$ cat src/rtl/risc_div_pkg.sv
// risc_div_pkg: shared FSM encoding and two's-complement helper for the sequential divider.
//   STATE_W     : width of the divider state encoding
//   MAX_W       : widest operand the sign helper handles (callers resize to/from it)
//   div_state_t : IDLE / CALC / FIX / DONE
//   cond_neg    : returns -x when en is set, x otherwise (abs value and sign fix-up)
package risc_div_pkg;
    localparam int STATE_W = 2;
    localparam int MAX_W   = 64;

    typedef enum logic [STATE_W-1:0] {IDLE, CALC, FIX, DONE} div_state_t;

    function automatic logic [MAX_W-1:0] cond_neg(input logic [MAX_W-1:0] x, input logic en);
        return en ? ~x + 1'b1 : x;
    endfunction
endpackage

$ cat src/rtl/risc_div_step.sv
// risc_div_step: one combinational restoring-division iteration (shift, trial subtract, select).
//   rem_in  : partial remainder before this step
//   dvd_in  : remaining dividend bits, MSB consumed first
//   divisor : magnitude of the divisor
//   rem_out : partial remainder after this step
//   dvd_out : dividend shifted left by one
//   qbit    : quotient bit produced by this step
module risc_div_step
    import risc_div_pkg::*;
#(
    parameter int WIDTH = 32
) (
    input  logic [WIDTH-1:0] rem_in,
    input  logic [WIDTH-1:0] dvd_in,
    input  logic [WIDTH-1:0] divisor,
    output logic [WIDTH-1:0] rem_out,
    output logic [WIDTH-1:0] dvd_out,
    output logic             qbit
);
    logic [WIDTH:0] w_shift;
    logic [WIDTH:0] w_trial;

    // The shifted remainder is below 2*divisor, so WIDTH+1 bits hold both it and
    // the signed trial difference; the top bit of the trial is its sign.
    assign w_shift = {rem_in, dvd_in[WIDTH-1]};
    assign w_trial = w_shift - {1'b0, divisor};
    assign qbit    = ~w_trial[WIDTH];
    assign rem_out = qbit ? w_trial[WIDTH-1:0] : w_shift[WIDTH-1:0];
    assign dvd_out = {dvd_in[WIDTH-2:0], 1'b0};
endmodule

$ cat src/rtl/risc_seq_divider.sv
// risc_seq_divider: multi-cycle radix-2 restoring integer divider, signed or unsigned per request.
//   clk, rst_n     : rising-edge clock, asynchronous active-low reset
//   flush          : synchronous abort of any in-flight operation
//   in_valid/ready : request handshake; in_signed selects two's-complement operands
//   in_dividend, in_divisor, in_tag : request operands and opaque tag
//   out_valid/ready: result handshake
//   out_quotient, out_remainder, out_tag : truncating-division result and returned tag
//   out_dz, out_ovf: divide-by-zero and signed MIN / -1 flags
module risc_seq_divider
    import risc_div_pkg::*;
#(
    parameter int WIDTH = 32,
    parameter int TAG_W = 4
) (
    input  logic             clk,
    input  logic             rst_n,
    input  logic             flush,
    input  logic             in_valid,
    output logic             in_ready,
    input  logic             in_signed,
    input  logic [WIDTH-1:0] in_dividend,
    input  logic [WIDTH-1:0] in_divisor,
    input  logic [TAG_W-1:0] in_tag,
    output logic             out_valid,
    input  logic             out_ready,
    output logic [WIDTH-1:0] out_quotient,
    output logic [WIDTH-1:0] out_remainder,
    output logic [TAG_W-1:0] out_tag,
    output logic             out_dz,
    output logic             out_ovf
);
    localparam int CNT_W = $clog2(WIDTH);
    localparam logic [WIDTH-1:0] MIN_VAL = {1'b1, {(WIDTH-1){1'b0}}};

    div_state_t       r_state;
    div_state_t       w_next;
    logic [WIDTH-1:0] r_rem;
    logic [WIDTH-1:0] r_dvd;
    logic [WIDTH-1:0] r_dsr;
    logic [WIDTH-1:0] r_quo;
    logic [CNT_W-1:0] r_cnt;
    logic [TAG_W-1:0] r_tag;
    logic             r_neg_q;
    logic             r_neg_r;
    logic             r_dz;
    logic             r_ovf;

    logic             w_accept;
    logic             w_neg_dvd;
    logic             w_neg_dsr;
    logic             w_dz;
    logic             w_ovf;
    logic [WIDTH-1:0] w_abs_dvd;
    logic [WIDTH-1:0] w_abs_dsr;
    logic [WIDTH-1:0] w_fix_q;
    logic [WIDTH-1:0] w_fix_r;
    logic [WIDTH-1:0] w_step_rem;
    logic [WIDTH-1:0] w_step_dvd;
    logic             w_qbit;

    // A request that coincides with flush is dropped, not accepted.
    assign w_accept  = in_valid & (r_state == IDLE) & ~flush;
    assign w_neg_dvd = in_signed & in_dividend[WIDTH-1];
    assign w_neg_dsr = in_signed & in_divisor[WIDTH-1];
    assign w_dz      = (in_divisor == '0);
    assign w_ovf     = in_signed & (in_dividend == MIN_VAL) & (in_divisor == '1);

    // |MIN| comes out as the unsigned pattern 2^(WIDTH-1), which the unsigned core divides exactly.
    assign w_abs_dvd = WIDTH'(cond_neg(MAX_W'(in_dividend), w_neg_dvd));
    assign w_abs_dsr = WIDTH'(cond_neg(MAX_W'(in_divisor), w_neg_dsr));
    assign w_fix_q   = WIDTH'(cond_neg(MAX_W'(r_quo), r_neg_q));
    assign w_fix_r   = WIDTH'(cond_neg(MAX_W'(r_rem), r_neg_r));

    risc_div_step #(.WIDTH(WIDTH)) u_step (
        .rem_in  (r_rem),
        .dvd_in  (r_dvd),
        .divisor (r_dsr),
        .rem_out (w_step_rem),
        .dvd_out (w_step_dvd),
        .qbit    (w_qbit)
    );

    always_ff @(posedge clk or negedge rst_n) begin
        if (!rst_n) r_state <= IDLE;
        else        r_state <= w_next;
    end

    always_comb begin
        w_next    = r_state;
        in_ready  = 1'b0;
        out_valid = 1'b0;
        case (r_state)
            IDLE: begin
                in_ready = 1'b1;
                if (w_accept) w_next = w_dz ? DONE : CALC;
            end
            CALC: w_next = (r_cnt == '0) ? FIX : CALC;
            FIX:  w_next = DONE;
            DONE: begin
                out_valid = 1'b1;
                if (out_ready) w_next = IDLE;
            end
            default: w_next = IDLE;
        endcase
        if (flush) w_next = IDLE;
    end

    // Divide-by-zero skips CALC/FIX, so its final quotient and raw dividend are loaded at accept.
    always_ff @(posedge clk or negedge rst_n) begin
        if (!rst_n) begin
            r_rem   <= '0;
            r_dvd   <= '0;
            r_dsr   <= '0;
            r_quo   <= '0;
            r_cnt   <= '0;
            r_tag   <= '0;
            r_neg_q <= 1'b0;
            r_neg_r <= 1'b0;
            r_dz    <= 1'b0;
            r_ovf   <= 1'b0;
        end else if (w_accept) begin
            r_rem   <= w_dz ? in_dividend : '0;
            r_quo   <= w_dz ? '1 : '0;
            r_dvd   <= w_abs_dvd;
            r_dsr   <= w_abs_dsr;
            r_cnt   <= CNT_W'(WIDTH-1);
            r_tag   <= in_tag;
            r_neg_q <= w_neg_dvd ^ w_neg_dsr;
            r_neg_r <= w_neg_dvd;
            r_dz    <= w_dz;
            r_ovf   <= w_ovf;
        end else if (r_state == CALC) begin
            r_rem   <= w_step_rem;
            r_dvd   <= w_step_dvd;
            r_quo   <= {r_quo[WIDTH-2:0], w_qbit};
            r_cnt   <= r_cnt - 1'b1;
        end else if (r_state == FIX) begin
            r_quo   <= w_fix_q;
            r_rem   <= w_fix_r;
        end
    end

    assign out_quotient  = r_quo;
    assign out_remainder = r_rem;
    assign out_tag       = r_tag;
    assign out_dz        = r_dz;
    assign out_ovf       = r_ovf;
endmodule

$ cat config.mk
export PLATFORM = ihp-sg13g2
export DESIGN_NAME = risc_seq_divider
export DESIGN_NICKNAME = d
export VERILOG_FILES = /design/src/rtl/risc_div_pkg.sv /design/src/rtl/risc_div_step.sv /design/src/rtl/risc_seq_divider.sv
export SDC_FILE = /design/constraint.sdc
export NUM_CORES = 1
export LEC_CHECK = 0
export BUFFER_PORTS_ARGS = -buffer_cell sg13g2_buf_2
export CAP_MARGIN = 0
export CORE_MARGIN = 20
export CORE_UTILIZATION = 40
export CTS_BUF_LIST = sg13g2_buf_16
export DETAILED_ROUTE_END_ITERATION = 12
export GPL_TIMING_DRIVEN = 0
export PLACE_DENSITY = 0.65
export SKIP_LAST_GASP = 1
export SLEW_MARGIN = 40
export SYNTH_ARGS = -nofsm -noshare
export SYNTH_HDL_FRONTEND = slang
export SYNTH_HIERARCHICAL = 1
export SYNTH_SLANG_ARGS = --single-unit
$ cat constraint.sdc
create_clock -name clk -period 6.8 [get_ports clk]
set_input_delay 1.36 -clock clk [delete_from_list [all_inputs] [get_ports clk]]
set_output_delay 1.36 -clock clk [all_outputs]
set_load 0.02 [all_outputs]
==> summary.txt, run 1 <==
Outcome
  • Outcome: finished with violations
  • Failing checks: fanout limit

STA
  • Worst slew pin tran: 0.701 ns
  • Final setup viols: 0
  • Pins over their fanout limit: 1
  • Final Hold Fails: 0
  • Crit path time final: ~4 ns
  • Slew Limit Fails: 0
  • Peak Freq: approximately 260 MHz
  • Setup Skew: 0.0179 ns
  • Unrepaired setup endpoints after global routing: no
  • Post-Route Setup TNS: 0 ns
  • Max_slew headroom: 72.1%
  • Fin crit share: 57.2%

Place
  • Placer Congestion: 0.568
  • Placed Area: 28,200 µm²
  • PortBufs: 138
  • Hpwl dp: 73,500 µm

Synth
  • Average size of a mapped cell: roughly 13 µm²
  • Syn_nets: 2,125
  • Register bit total from synthesis: 143
  • Yosys top cell area share: 27.2%
  • Synth Cell Area: 25,800 µm²
  • Most frequent cell after synthesis: nand2_1
  • Netlist cell types: 42
  • Synth top area cells: dfrbpq_1 27%, o21ai_1 6.6%, nand2_1 5.6%
  • Cell taking the most area after synthesis: dfrbpq_1
  • Post-synthesis sequential area ratio: 27.2%
  • Post-synth top flop: dfrbpq_1
  • Commonest cells in the netlist: 198 x nand2_1, 187 x o21ai_1, 186 x buf_1
  • Warnings, synthesis: 4
  • Syn Inst Count: about 2,000

Floorplan
  • Height of the die: just under 300 µm
  • Tap Count: 0
  • Top-level port count: 146
  • Core box area: 63,200 µm²
  • Die ar.: 86,300 µm²
  • # rows: between 60 and 70
  • Initial core utilization: 40.7%
  • Die width: just under 300 µm

GRT
  • First-pass GRT wire length: 131,000 µm
  • Gr usage total: between 10% and 20%
  • Number of global-route vias before repair: 16,600
  • GRT overflow: 0
  • Initial antenna violation count: 0
  • Largest net degree at the start of global routing: 17

Worst hold path
  • Hold path startpoint: r_dsr[21]$_DFFE_PN0P_
  • Hold Path Depth: 2
  • HP Class: register to register
  • WHS Endpoint: r_dsr[21]$_DFFE_PN0P_

Clocking
  • CTS Hold Bufs: 0
  • H-tree levels: 5
  • Clock root cell: buf_16
  • CTS tree: built
  • CTS buffer count: 49
  • Clock latency on the worst-skew pair: 0.30 ns
  • Post-CTS setup repair buffer count: 0
  • Clk sink count: 143
  • Post-CTS Resized: 0
  • Max Buffers Root-to-Sink: 3
  • Clock Pin Slew Worst Setup and Hold Paths: approximately 0.020 ns

Routing
  • DRC Markers: 0
  • Via Count: 17,800
  • Initial drt markers: approximately 1,900
  • Drt wl/cell: between 30 and 40 µm
  • Total Wirelength: 91,200 µm
  • Post-route ant nets: 0
  • Pre-antenna DRT Iters: 5
  • Vias/cell: roughly 7.4

Setup path
  • Internal reg-to-reg setup slack: 2.91 ns
  • Critical R2R Capture: out_remainder[24]$_DFFE_PN0P_
  • Critical Path Fanout Max: 8
  • Critical R2R Launch: out_remainder[0]$_DFFE_PN0P_
  • Endpoint class of the critical path: register
  • Worst EP required: 6.96 ns
  • Cell depth of the worst flop-to-flop path: 21
  • Worst Path Arrival: roughly 4.1 ns
  • Crit path kind: register to register
  • Worst Setup Start Kind: register

Layout
  • Nets: between 2,000 and 2,500
  • Area grow syn2layout: 18.6%
  • Finished Cell Area: between 30,000 and 40,000 µm²
  • # diodes: 0
  • Filler cell count: 3,875
  • Ratio of cells with drive above 1 in the final layout: between 10% and 20%

Power and ir drop
  • Peak supply drop: 4.05 mV
  • Pwr dens: 199 nW/µm²
  • Lkg Pwr: 2210 nW
  • Power Total: 6.08 mW

Run
  • Max capacitance violation total: 0
==> cells by family after synthesis <==
| kind of cell | count (synthesis) | share of synthesized area [%] |
|---|---|---|
| muxes | 59 | 4.23 |
| other | 1 | 0.0282 |
| AOI/OAI and AO/OA | 480 | 18.9 |
| xor gates and xnor gates | 106 | 5.97 |
| buffers and inverters | 325 | 10.4 |
| DFF | 143 | 27.2 |
| and+or+nand+nor | 937 | 33.2 |
==> registers in the layout (all words and copies together) (netlist names) <==
name	flops
out_dz	1
out_ovf	1
out_quotient	32
out_remainder	32
out_tag	4
r_cnt	5
r_dsr	32
r_dvd	32
r_neg_q	1
r_neg_r	1
r_state	2
==> stage by stage <==
stage	utilization, %	cells	worst slack, ns	hold WS (ns)
2_1_floorplan	-	2051	4.07	0.260
3_3_place_gp	42.7	2189	3.25	0.277
3_5_place_dp	44.7	2359	2.80	0.279
4_1_cts	48.3	2423	3.00	0.285
5_1_grt	48.3	2423	2.65	0.296
6_report	48.3	2423	2.91	0.284
==> placed cells by master (no fill, tap or decap), types with 2 or more instances in the layout <==
master    count
a21o_1       27
a21oi_1     146
a21oi_2       2
a221oi_1     53
a22oi_1      64
and2_1       49
and3_1       10
and4_1       13
buf_1       356
buf_16       50
buf_2       154
buf_4         6
buf_8        23
dfrbpq_1    143
inv_1       104
inv_2         4
mux2_1       58
nand2_1     198
nand2_2       2
nand2b_1     49
nand3_1      89
nand3b_1      9
nand4_1      79
nor2_1      162
nor2_2        3
nor2b_1      34
nor3_1       89
nor3_2        3
nor4_1       80
nor4_2        7
o21ai_1     187
or2_1        24
or3_1        15
or4_1        19
xnor2_1      79
xor2_1       27
==> worst max-delay path, stage by stage (launching register included) <==
cell      delay [ns]
dfrbpq_1        0.22
buf_1           0.24
inv_2           0.13
o21ai_1         0.20
a22oi_1         0.21
a221oi_1        0.38
or4_1           0.22
buf_4           0.11
a21o_2          0.12
a221oi_1        0.11
or3_2           0.23
a21oi_2         0.10
nor2_2          0.11
buf_8           0.11
buf_1           0.24
buf_2           0.17
buf_1           0.19
a21oi_1         0.11
nand4_1         0.23
and2_1          0.14
a221oi_1        0.10
o21ai_1         0.09
==> worst max-delay path by stage <==
| stage | start | end | cells after the start |
|---|---|---|---|
| after CTS | out_remainder[0]$_DFFE_PN0P_ | out_remainder[24]$_DFFE_PN0P_ | 21 |
| after global placement | rst_n | r_dsr[27]$_DFFE_PN0P_ | 1 |
| after detailed placement | in_divisor[21] | out_remainder[4]$_DFFE_PN0P_ | 11 |
| after floorplan | in_divisor[1] | out_remainder[1]$_DFFE_PN0P_ | 10 |
| final | out_remainder[0]$_DFFE_PN0P_ | out_remainder[24]$_DFFE_PN0P_ | 21 |
| after global routing | out_remainder[0]$_DFFE_PN0P_ | out_remainder[24]$_DFFE_PN0P_ | 21 |
==> report_power, final <==
part           internal (mW)  switching, mW  total, mW
clock                   1.05          0.399       1.45
combinational           1.12           1.85       2.97
sequential              1.45          0.204       1.65
==> layer usage <==
metal | routed length [µm] | track usage [%]
Metal3 | 41500 | 22.4
Metal4 | 10700 | 2.32
Metal2 | 37700 | 30.2
Metal5 | 1310 | 0.308
==> area by class of cell <==
| class | count | area (µm²) | share of cell area [%] |
|---|---|---|---|
| Buffer | 232 | 2170 | 7.10 |
| Clock buffer | 49 | 2220 | 7.27 |
| Clock inverter | 15 | 81.6 | 0.267 |
| Inverter | 93 | 513 | 1.68 |
| Multi-Input combinational cell | 1582 | 16100 | 52.6 |
| Sequential cell | 143 | 7010 | 22.9 |
| Tie cell | 1 | 7.26 | 0.0238 |
| Timing Repair Buffer | 308 | 2490 | 8.14 |
No activity file was read; power rests on OpenSTA's default activity.
==> run 2: changes to the inputs <==
==> constraint.sdc (replaced) <==
create_clock -name clk -period 3.6 [get_ports clk]
set_input_delay 0.72 -clock clk [delete_from_list [all_inputs] [get_ports clk]]
set_output_delay 0.72 -clock clk [all_outputs]
set_load 0.02 [all_outputs]
==> summary.txt, run 2 (synthesized netlist as in run 1, its figures left out) <==
Clocking
  • CTS Hold Bufs: 0
  • Clock root cell: buf_16
  • Clk sink count: roughly 140
  • CTS tree: built
  • H-tree levels: 5
  • Clock Pin Slew Worst Setup and Hold Paths: 0.02 ns
  • Max Buffers Root-to-Sink: 3
  • Clock latency on the worst-skew pair: around 0.30 ns
  • CTS buffer count: 49

Worst hold path
  • HP Class: register to register
  • Hold path startpoint: r_dsr[21]$_DFFE_PN0P_

Place
  • Placer Congestion: 0.568
  • Placed Area: 28,200 µm²
  • Worst slack, placed: -0.189 ns
  • Hpwl dp: approximately 73,000 µm
  • PortBufs: 138

Setup path
  • Worst EP required: 3.76 ns
  • Critical R2R Launch: out_remainder[4]$_DFFE_PN0P_
  • Crit path kind: register to register
  • CP Capture Point: out_remainder[24]$_DFFE_PN0P_
  • Start point of the critical path: out_remainder[4]$_DFFE_PN0P_
  • Worst Setup Start Kind: register
  • Critical R2R Capture: out_remainder[24]$_DFFE_PN0P_
  • Internal reg-to-reg setup slack: 0.20 ns
  • Cell depth of the worst flop-to-flop path: 22
  • Critical Path Fanout Max: 8
  • Worst Path Arrival: 3.55 ns
  • Endpoint class of the critical path: register

STA
  • Slew Limit Fails: 0
  • PnR worst setup slack: about 0.20 ns
  • Max_slew headroom: 72.1%
  • Fin crit share: between 90% and 100%
  • Setup Skew: about 0.015 ns
  • Final setup viols: 0
  • Peak Freq: 294 MHz
  • Pins over their fanout limit: 1
  • Unrepaired setup endpoints after global routing: no
  • Worst slew pin tran: 0.699 ns
  • Crit path time final: 3.40 ns
  • Final Hold Fails: 0

Power and ir drop
  • Lkg Pwr: 2200 nW
  • Power Total: 11.5 mW
  • Peak supply drop: 7.86 mV
  • Pwr dens: 376 nW/µm²

Routing
  • Pre-antenna DRT Iters: 7
  • WL Metal4: 11,100 µm
  • DRC Markers: 0
  • Via Count: 17,800
  • Vias/cell: 7.34
  • Post-route ant nets: 0
  • Routed wl Metal3: 41,500 µm
  • Total Wirelength: 91,400 µm
  • Initial drt markers: 1,935
  • Drt wl/cell: between 30 and 40 µm
  • Max Used Layer: Metal5
  • DRT Metal2 WL: 37,600 µm

Outcome
  • Failing checks: fanout limit
  • Outcome: finished with violations

Layout
  • Most common cell after layout, fill and taps aside: buf_1
  • Ratio of cells with drive above 1 in the final layout: 11.4%
  • Finished Cell Area: 30,700 µm²
  • # diodes: 0
  • Area grow syn2layout: 19.0%
  • Nets: 2,490
  • Most frequent cells in the layout: 349 x buf_1, 198 x nand2_1, 187 x o21ai_1, 166 x buf_2, 162 x nor2_1

Floorplan
  • Tap Count: 0
  • Die width: between 200 and 300 µm
  • Core box area: 63,200 µm²
  • Top-level port count: 146
  • Die ar.: 86,300 µm²
  • # rows: 66
  • Initial core utilization: 40.7%
  • Height of the die: 294 µm

GRT
  • Number of global-route vias before repair: 16,600
  • Gr usage total: between 10% and 20%
  • GRT overflow: 0
  • Largest net degree at the start of global routing: 17
  • First-pass GRT wire length: 131,000 µm
  • Initial antenna violation count: 0

Run
  • Max capacitance violation total: 0
==> run 2: changes by cell type in the layout (fill, tap and decap cells not counted), sizes merged <==
cell | before | now
buf | 589 | 595
==> run 2: layer usage <==
metal	vias to the layer above	track usage, %
Metal5	-	0.324
Metal4	94	2.35
Metal3	1358	22.4
Metal2	8287	30.2
Metal1	8096	-
==> run 2: area by class of cell <==
| type | count | area [µm²] |
|---|---|---|
| fillers | 3865 | 32600 |
| multi-input cells | 1582 | 16100 |
| flip-flops and latches | 143 | 7010 |
| repair buffers | 314 | 2550 |
| clock buffers | 49 | 2220 |
| plain buffers | 232 | 2170 |
| inverters | 93 | 517 |
| clock inverters | 15 | 81.6 |
| tie cells | 1 | 7.26 |
==> run 2: through the flow <==
step | utilization [%] | instances | TNS [ns] | hold slack (ns)
2_1_floorplan | - | 2051 | 0 | 0.260
3_3_place_gp | 42.7 | 2189 | 0 | 0.277
3_5_place_dp | 44.7 | 2359 | -0.964 | 0.279
4_1_cts | 48.3 | 2424 | 0 | 0.285
5_1_grt | 48.5 | 2429 | 0 | 0.296
6_report | 48.5 | 2429 | 0 | 0.284
==> run 2: repair_timing <==
item | CTS | global route
setup buffers | 1 | 5
endpoints found under the hold margin | 0 | 0
resized for setup | 1 | 18
endpoints found under the setup margin | 12 | 22
pin swaps | 1 | 5
==> run 2: critical path, cell delays in order (launching register included) <==
cell and delay [ns]:
dfrbpq_1 0.24, buf_2 0.16, inv_1 0.11, a221oi_1 0.21
nand2b_1 0.13, a221oi_1 0.17, buf_2 0.15, or4_1 0.12
buf_4 0.11, a21o_2 0.12, a221oi_1 0.11, or3_2 0.22
a21oi_2 0.10, nor2_2 0.11, buf_8 0.10, buf_2 0.17
buf_2 0.14, buf_2 0.14, a21oi_1 0.09, nand4_1 0.23
and2_1 0.14, a221oi_1 0.10, o21ai_1 0.09
==> run 2: where the power goes <==
group / internal [mW] / switching, mW
clock: 1.98 / 0.752
combinational: 2.16 / 3.50
sequential: 2.74 / 0.388
==> run 2: how the worst min path moves through the flow <==
stage / endpoint / cells past startpoint / slack [ns]
finish: r_dsr[21]$_DFFE_PN0P_ / 2 / 0.28
global route: r_dsr[21]$_DFFE_PN0P_ / 2 / 0.30
CTS: out_remainder[2]$_DFFE_PN0P_ / 2 / 0.28
detailed placement: out_remainder[2]$_DFFE_PN0P_ / 2 / 0.28
global placement: r_dsr[21]$_DFFE_PN0P_ / 2 / 0.28
floorplan: r_dsr[21]$_DFFE_PN0P_ / 2 / 0.26
==> run 3: changes to the inputs <==
--- a/config.mk
+++ b/config.mk
@@ -12,6 +12,7 @@
 export CTS_BUF_LIST = sg13g2_buf_16
 export DETAILED_ROUTE_END_ITERATION = 12
 export GPL_TIMING_DRIVEN = 0
+export MAX_ROUTING_LAYER = Metal4
 export PLACE_DENSITY = 0.65
 export SKIP_LAST_GASP = 1
 export SLEW_MARGIN = 40
==> summary.txt, run 3 (synthesized netlist as in run 1, its figures left out) <==
STA
  • Post-Route Setup TNS: 0 ns
  • PnR worst setup slack: 0.154 ns
  • Fin crit share: between 90% and 100%
  • Max_slew headroom: 72.3%
  • Crit path time final: 3.45 ns
  • Pins over their fanout limit: 1
  • Unrepaired setup endpoints after global routing: yes
  • Minimum hold slack: 0.283 ns
  • Worst slew pin tran: 0.695 ns
  • Final Hold Fails: 0
  • Slew Limit Fails: 0
  • Setup Skew: 0.0216 ns
  • Final setup viols: 0
  • Peak Freq: 290 MHz

Layout
  • Most common cell after layout, fill and taps aside: buf_1
  • Area grow syn2layout: 19.0%
  • Final core utilization: between 40 and 50%
  • Multi-input gate area: roughly 16,000 µm²
  • Filler cell count: 3,866
  • Ratio of cells with drive above 1 in the final layout: 11.4%
  • # diodes: 0
  • Reg area: 7010 µm²
  • Most frequent cells in the layout: 349 x buf_1, 198 x nand2_1, 187 x o21ai_1, 167 x buf_2, 162 x nor2_1
  • Finished Cell Area: 30,700 µm²
  • Nets: 2,490

Clocking
  • CTS tree: built
  • Clock root cell: buf_16
  • Clock Pin Slew Worst Setup and Hold Paths: 0.02 ns
  • Clock latency on the worst-skew pair: 0.30 ns
  • CTS Hold Bufs: 0
  • Max Buffers Root-to-Sink: 3
  • H-tree levels: 5
  • CTS buffer count: 49
  • Clk sink count: 143

GRT
  • Number of global-route vias before repair: 16,700
  • First-pass GRT wire length: between 100,000 and 150,000 µm
  • Largest net degree at the start of global routing: 17
  • GRT overflow: 0
  • Initial antenna violation count: 0
  • Gr usage total: 18.8%

Power and ir drop
  • Lkg Pwr: 2200 nW
  • Peak supply drop: 7.92 mV
  • Pwr dens: between 300 and 400 nW/µm²

Floorplan
  • Die ar.: 86,300 µm²
  • Initial core utilization: 40.7%
  • Top-level port count: around 150
  • Die width: just under 300 µm
  • Tap Count: 0
  • # rows: 66
  • Core box area: about 63,000 µm²
  • Height of the die: 294 µm

Place
  • PortBufs: around 140
  • Hpwl dp: 73,500 µm
  • Worst slack, placed: -0.189 ns
  • Placer Congestion: 0.709
  • Placed Area: 28,200 µm²

Setup path
  • Crit-path most repeated cell: buf_2
  • CP max-delay cell: nand4_1
  • Cell depth of the worst flop-to-flop path: 22
  • Worst Setup Start Kind: register
  • Critical-path cell list: buf_2 -> inv_2 -> a221oi_1 -> a22oi_1 -> a221oi_1 -> buf_2 -> or4_1 -> buf_4 -> nand3b_1 -> a221oi_1 -> nor3_2 -> a21oi_2 -> nor2_2 -> buf_8 -> buf_2 -> buf_2 -> buf_2 -> a21oi_1 -> nand4_1 -> and2_1 -> a221oi_1 -> o21ai_1
  • Crit path kind: register to register
  • CP max stage delay: 0.24 ns
  • Endpoint class of the critical path: register
  • Worst EP required: approximately 3.8 ns
  • Critical Path Fanout Max: 8
  • Bufs and invs on worst path: 8
  • Crit path max-delay family: compound AO/OA/AOI/OAI gates
  • Worst Path Arrival: ~3.6 ns
  • Crit path depth: 22
  • Critical R2R Launch: out_remainder[0]$_DFFE_PN0P_
  • Start point of the critical path: out_remainder[0]$_DFFE_PN0P_

Routing
  • DRC Markers: 0
  • Post-route ant nets: 0
  • Initial drt markers: between 2,000 and 2,500
  • Max Used Layer: Metal4
  • Drt wl/cell: around 38 µm
  • Via Count: 17,900
  • Pre-antenna DRT Iters: 5
  • Routed wl Metal3: 42,800 µm
  • Total Wirelength: 91,600 µm
  • DRT Metal2 WL: 38,000 µm
  • Vias/cell: 7.38
  • WL Metal4: 10,700 µm

Worst hold path
  • Hold Path Depth: 2
  • Hold path startpoint: r_dsr[21]$_DFFE_PN0P_
  • HP Class: register to register

Outcome
  • Outcome: finished with violations
  • Failing checks: fanout limit

Run
  • Max capacitance violation total: 0
## run 3: routing by layer
layer,vias up,GRT usage (%)
Metal1,8112,-
Metal2,8428,30.9
Metal3,1385,22.7
Metal4,0,1.66
Metal5,-,-
## run 3: final timing paths
kind | to | slack [ns]
max | out_remainder[24]$_DFFE_PN0P_ | 0.15
min | r_dsr[21]$_DFFE_PN0P_ | 0.28
max reg2reg | out_remainder[24]$_DFFE_PN0P_ | 0.15
min reg2reg | r_dsr[21]$_DFFE_PN0P_ | 0.28
max in group asynchronous | r_dsr[30]$_DFFE_PN0P_ | 1.93
min in group asynchronous | out_remainder[29]$_DFFE_PN0P_ | 0.81
## run 3: timing repair
item / in CTS / in global routing
resized for setup: 1 / 18
endpoints found under the setup margin: 12 / 22
setup buffers: 1 / 5
pin swaps: 1 / 7
## run 3: metrics by stage
step / power [mW] / cells
2_1_floorplan: 6.57 / 2051
3_3_place_gp: 8.20 / 2189
3_5_place_dp: 8.56 / 2359
4_1_cts: 11.3 / 2424
5_1_grt: 12.0 / 2429
6_report: 11.6 / 2429
## run 3: worst register-to-register path, delay by kind of cell, from the launching register on
family / cells / stage delay (ns)
AND/OR/NAND/NOR: 6 / 0.84
AO/OA/AOI/OAI: 8 / 1.15
flip-flops: 1 / 0.23
buffers and inverters: 8 / 1.12
## run 3: cell type report
type / count / share of cell area (%)
multi-input cells: 1582 / 52.5
tie cells: 1 / 0.0237
clock inverters: 15 / 0.266
inverters: 93 / 1.69
repair buffers: 314 / 8.31
clock buffers: 49 / 7.25
plain buffers: 232 / 7.09
flip-flops and latches: 143 / 22.9
## run 3: power breakdown
group          switching, mW  internal, mW  total [mW]
logic                   3.53          2.16        5.68
registers              0.390          2.74        3.13
clock network          0.754          1.98        2.74
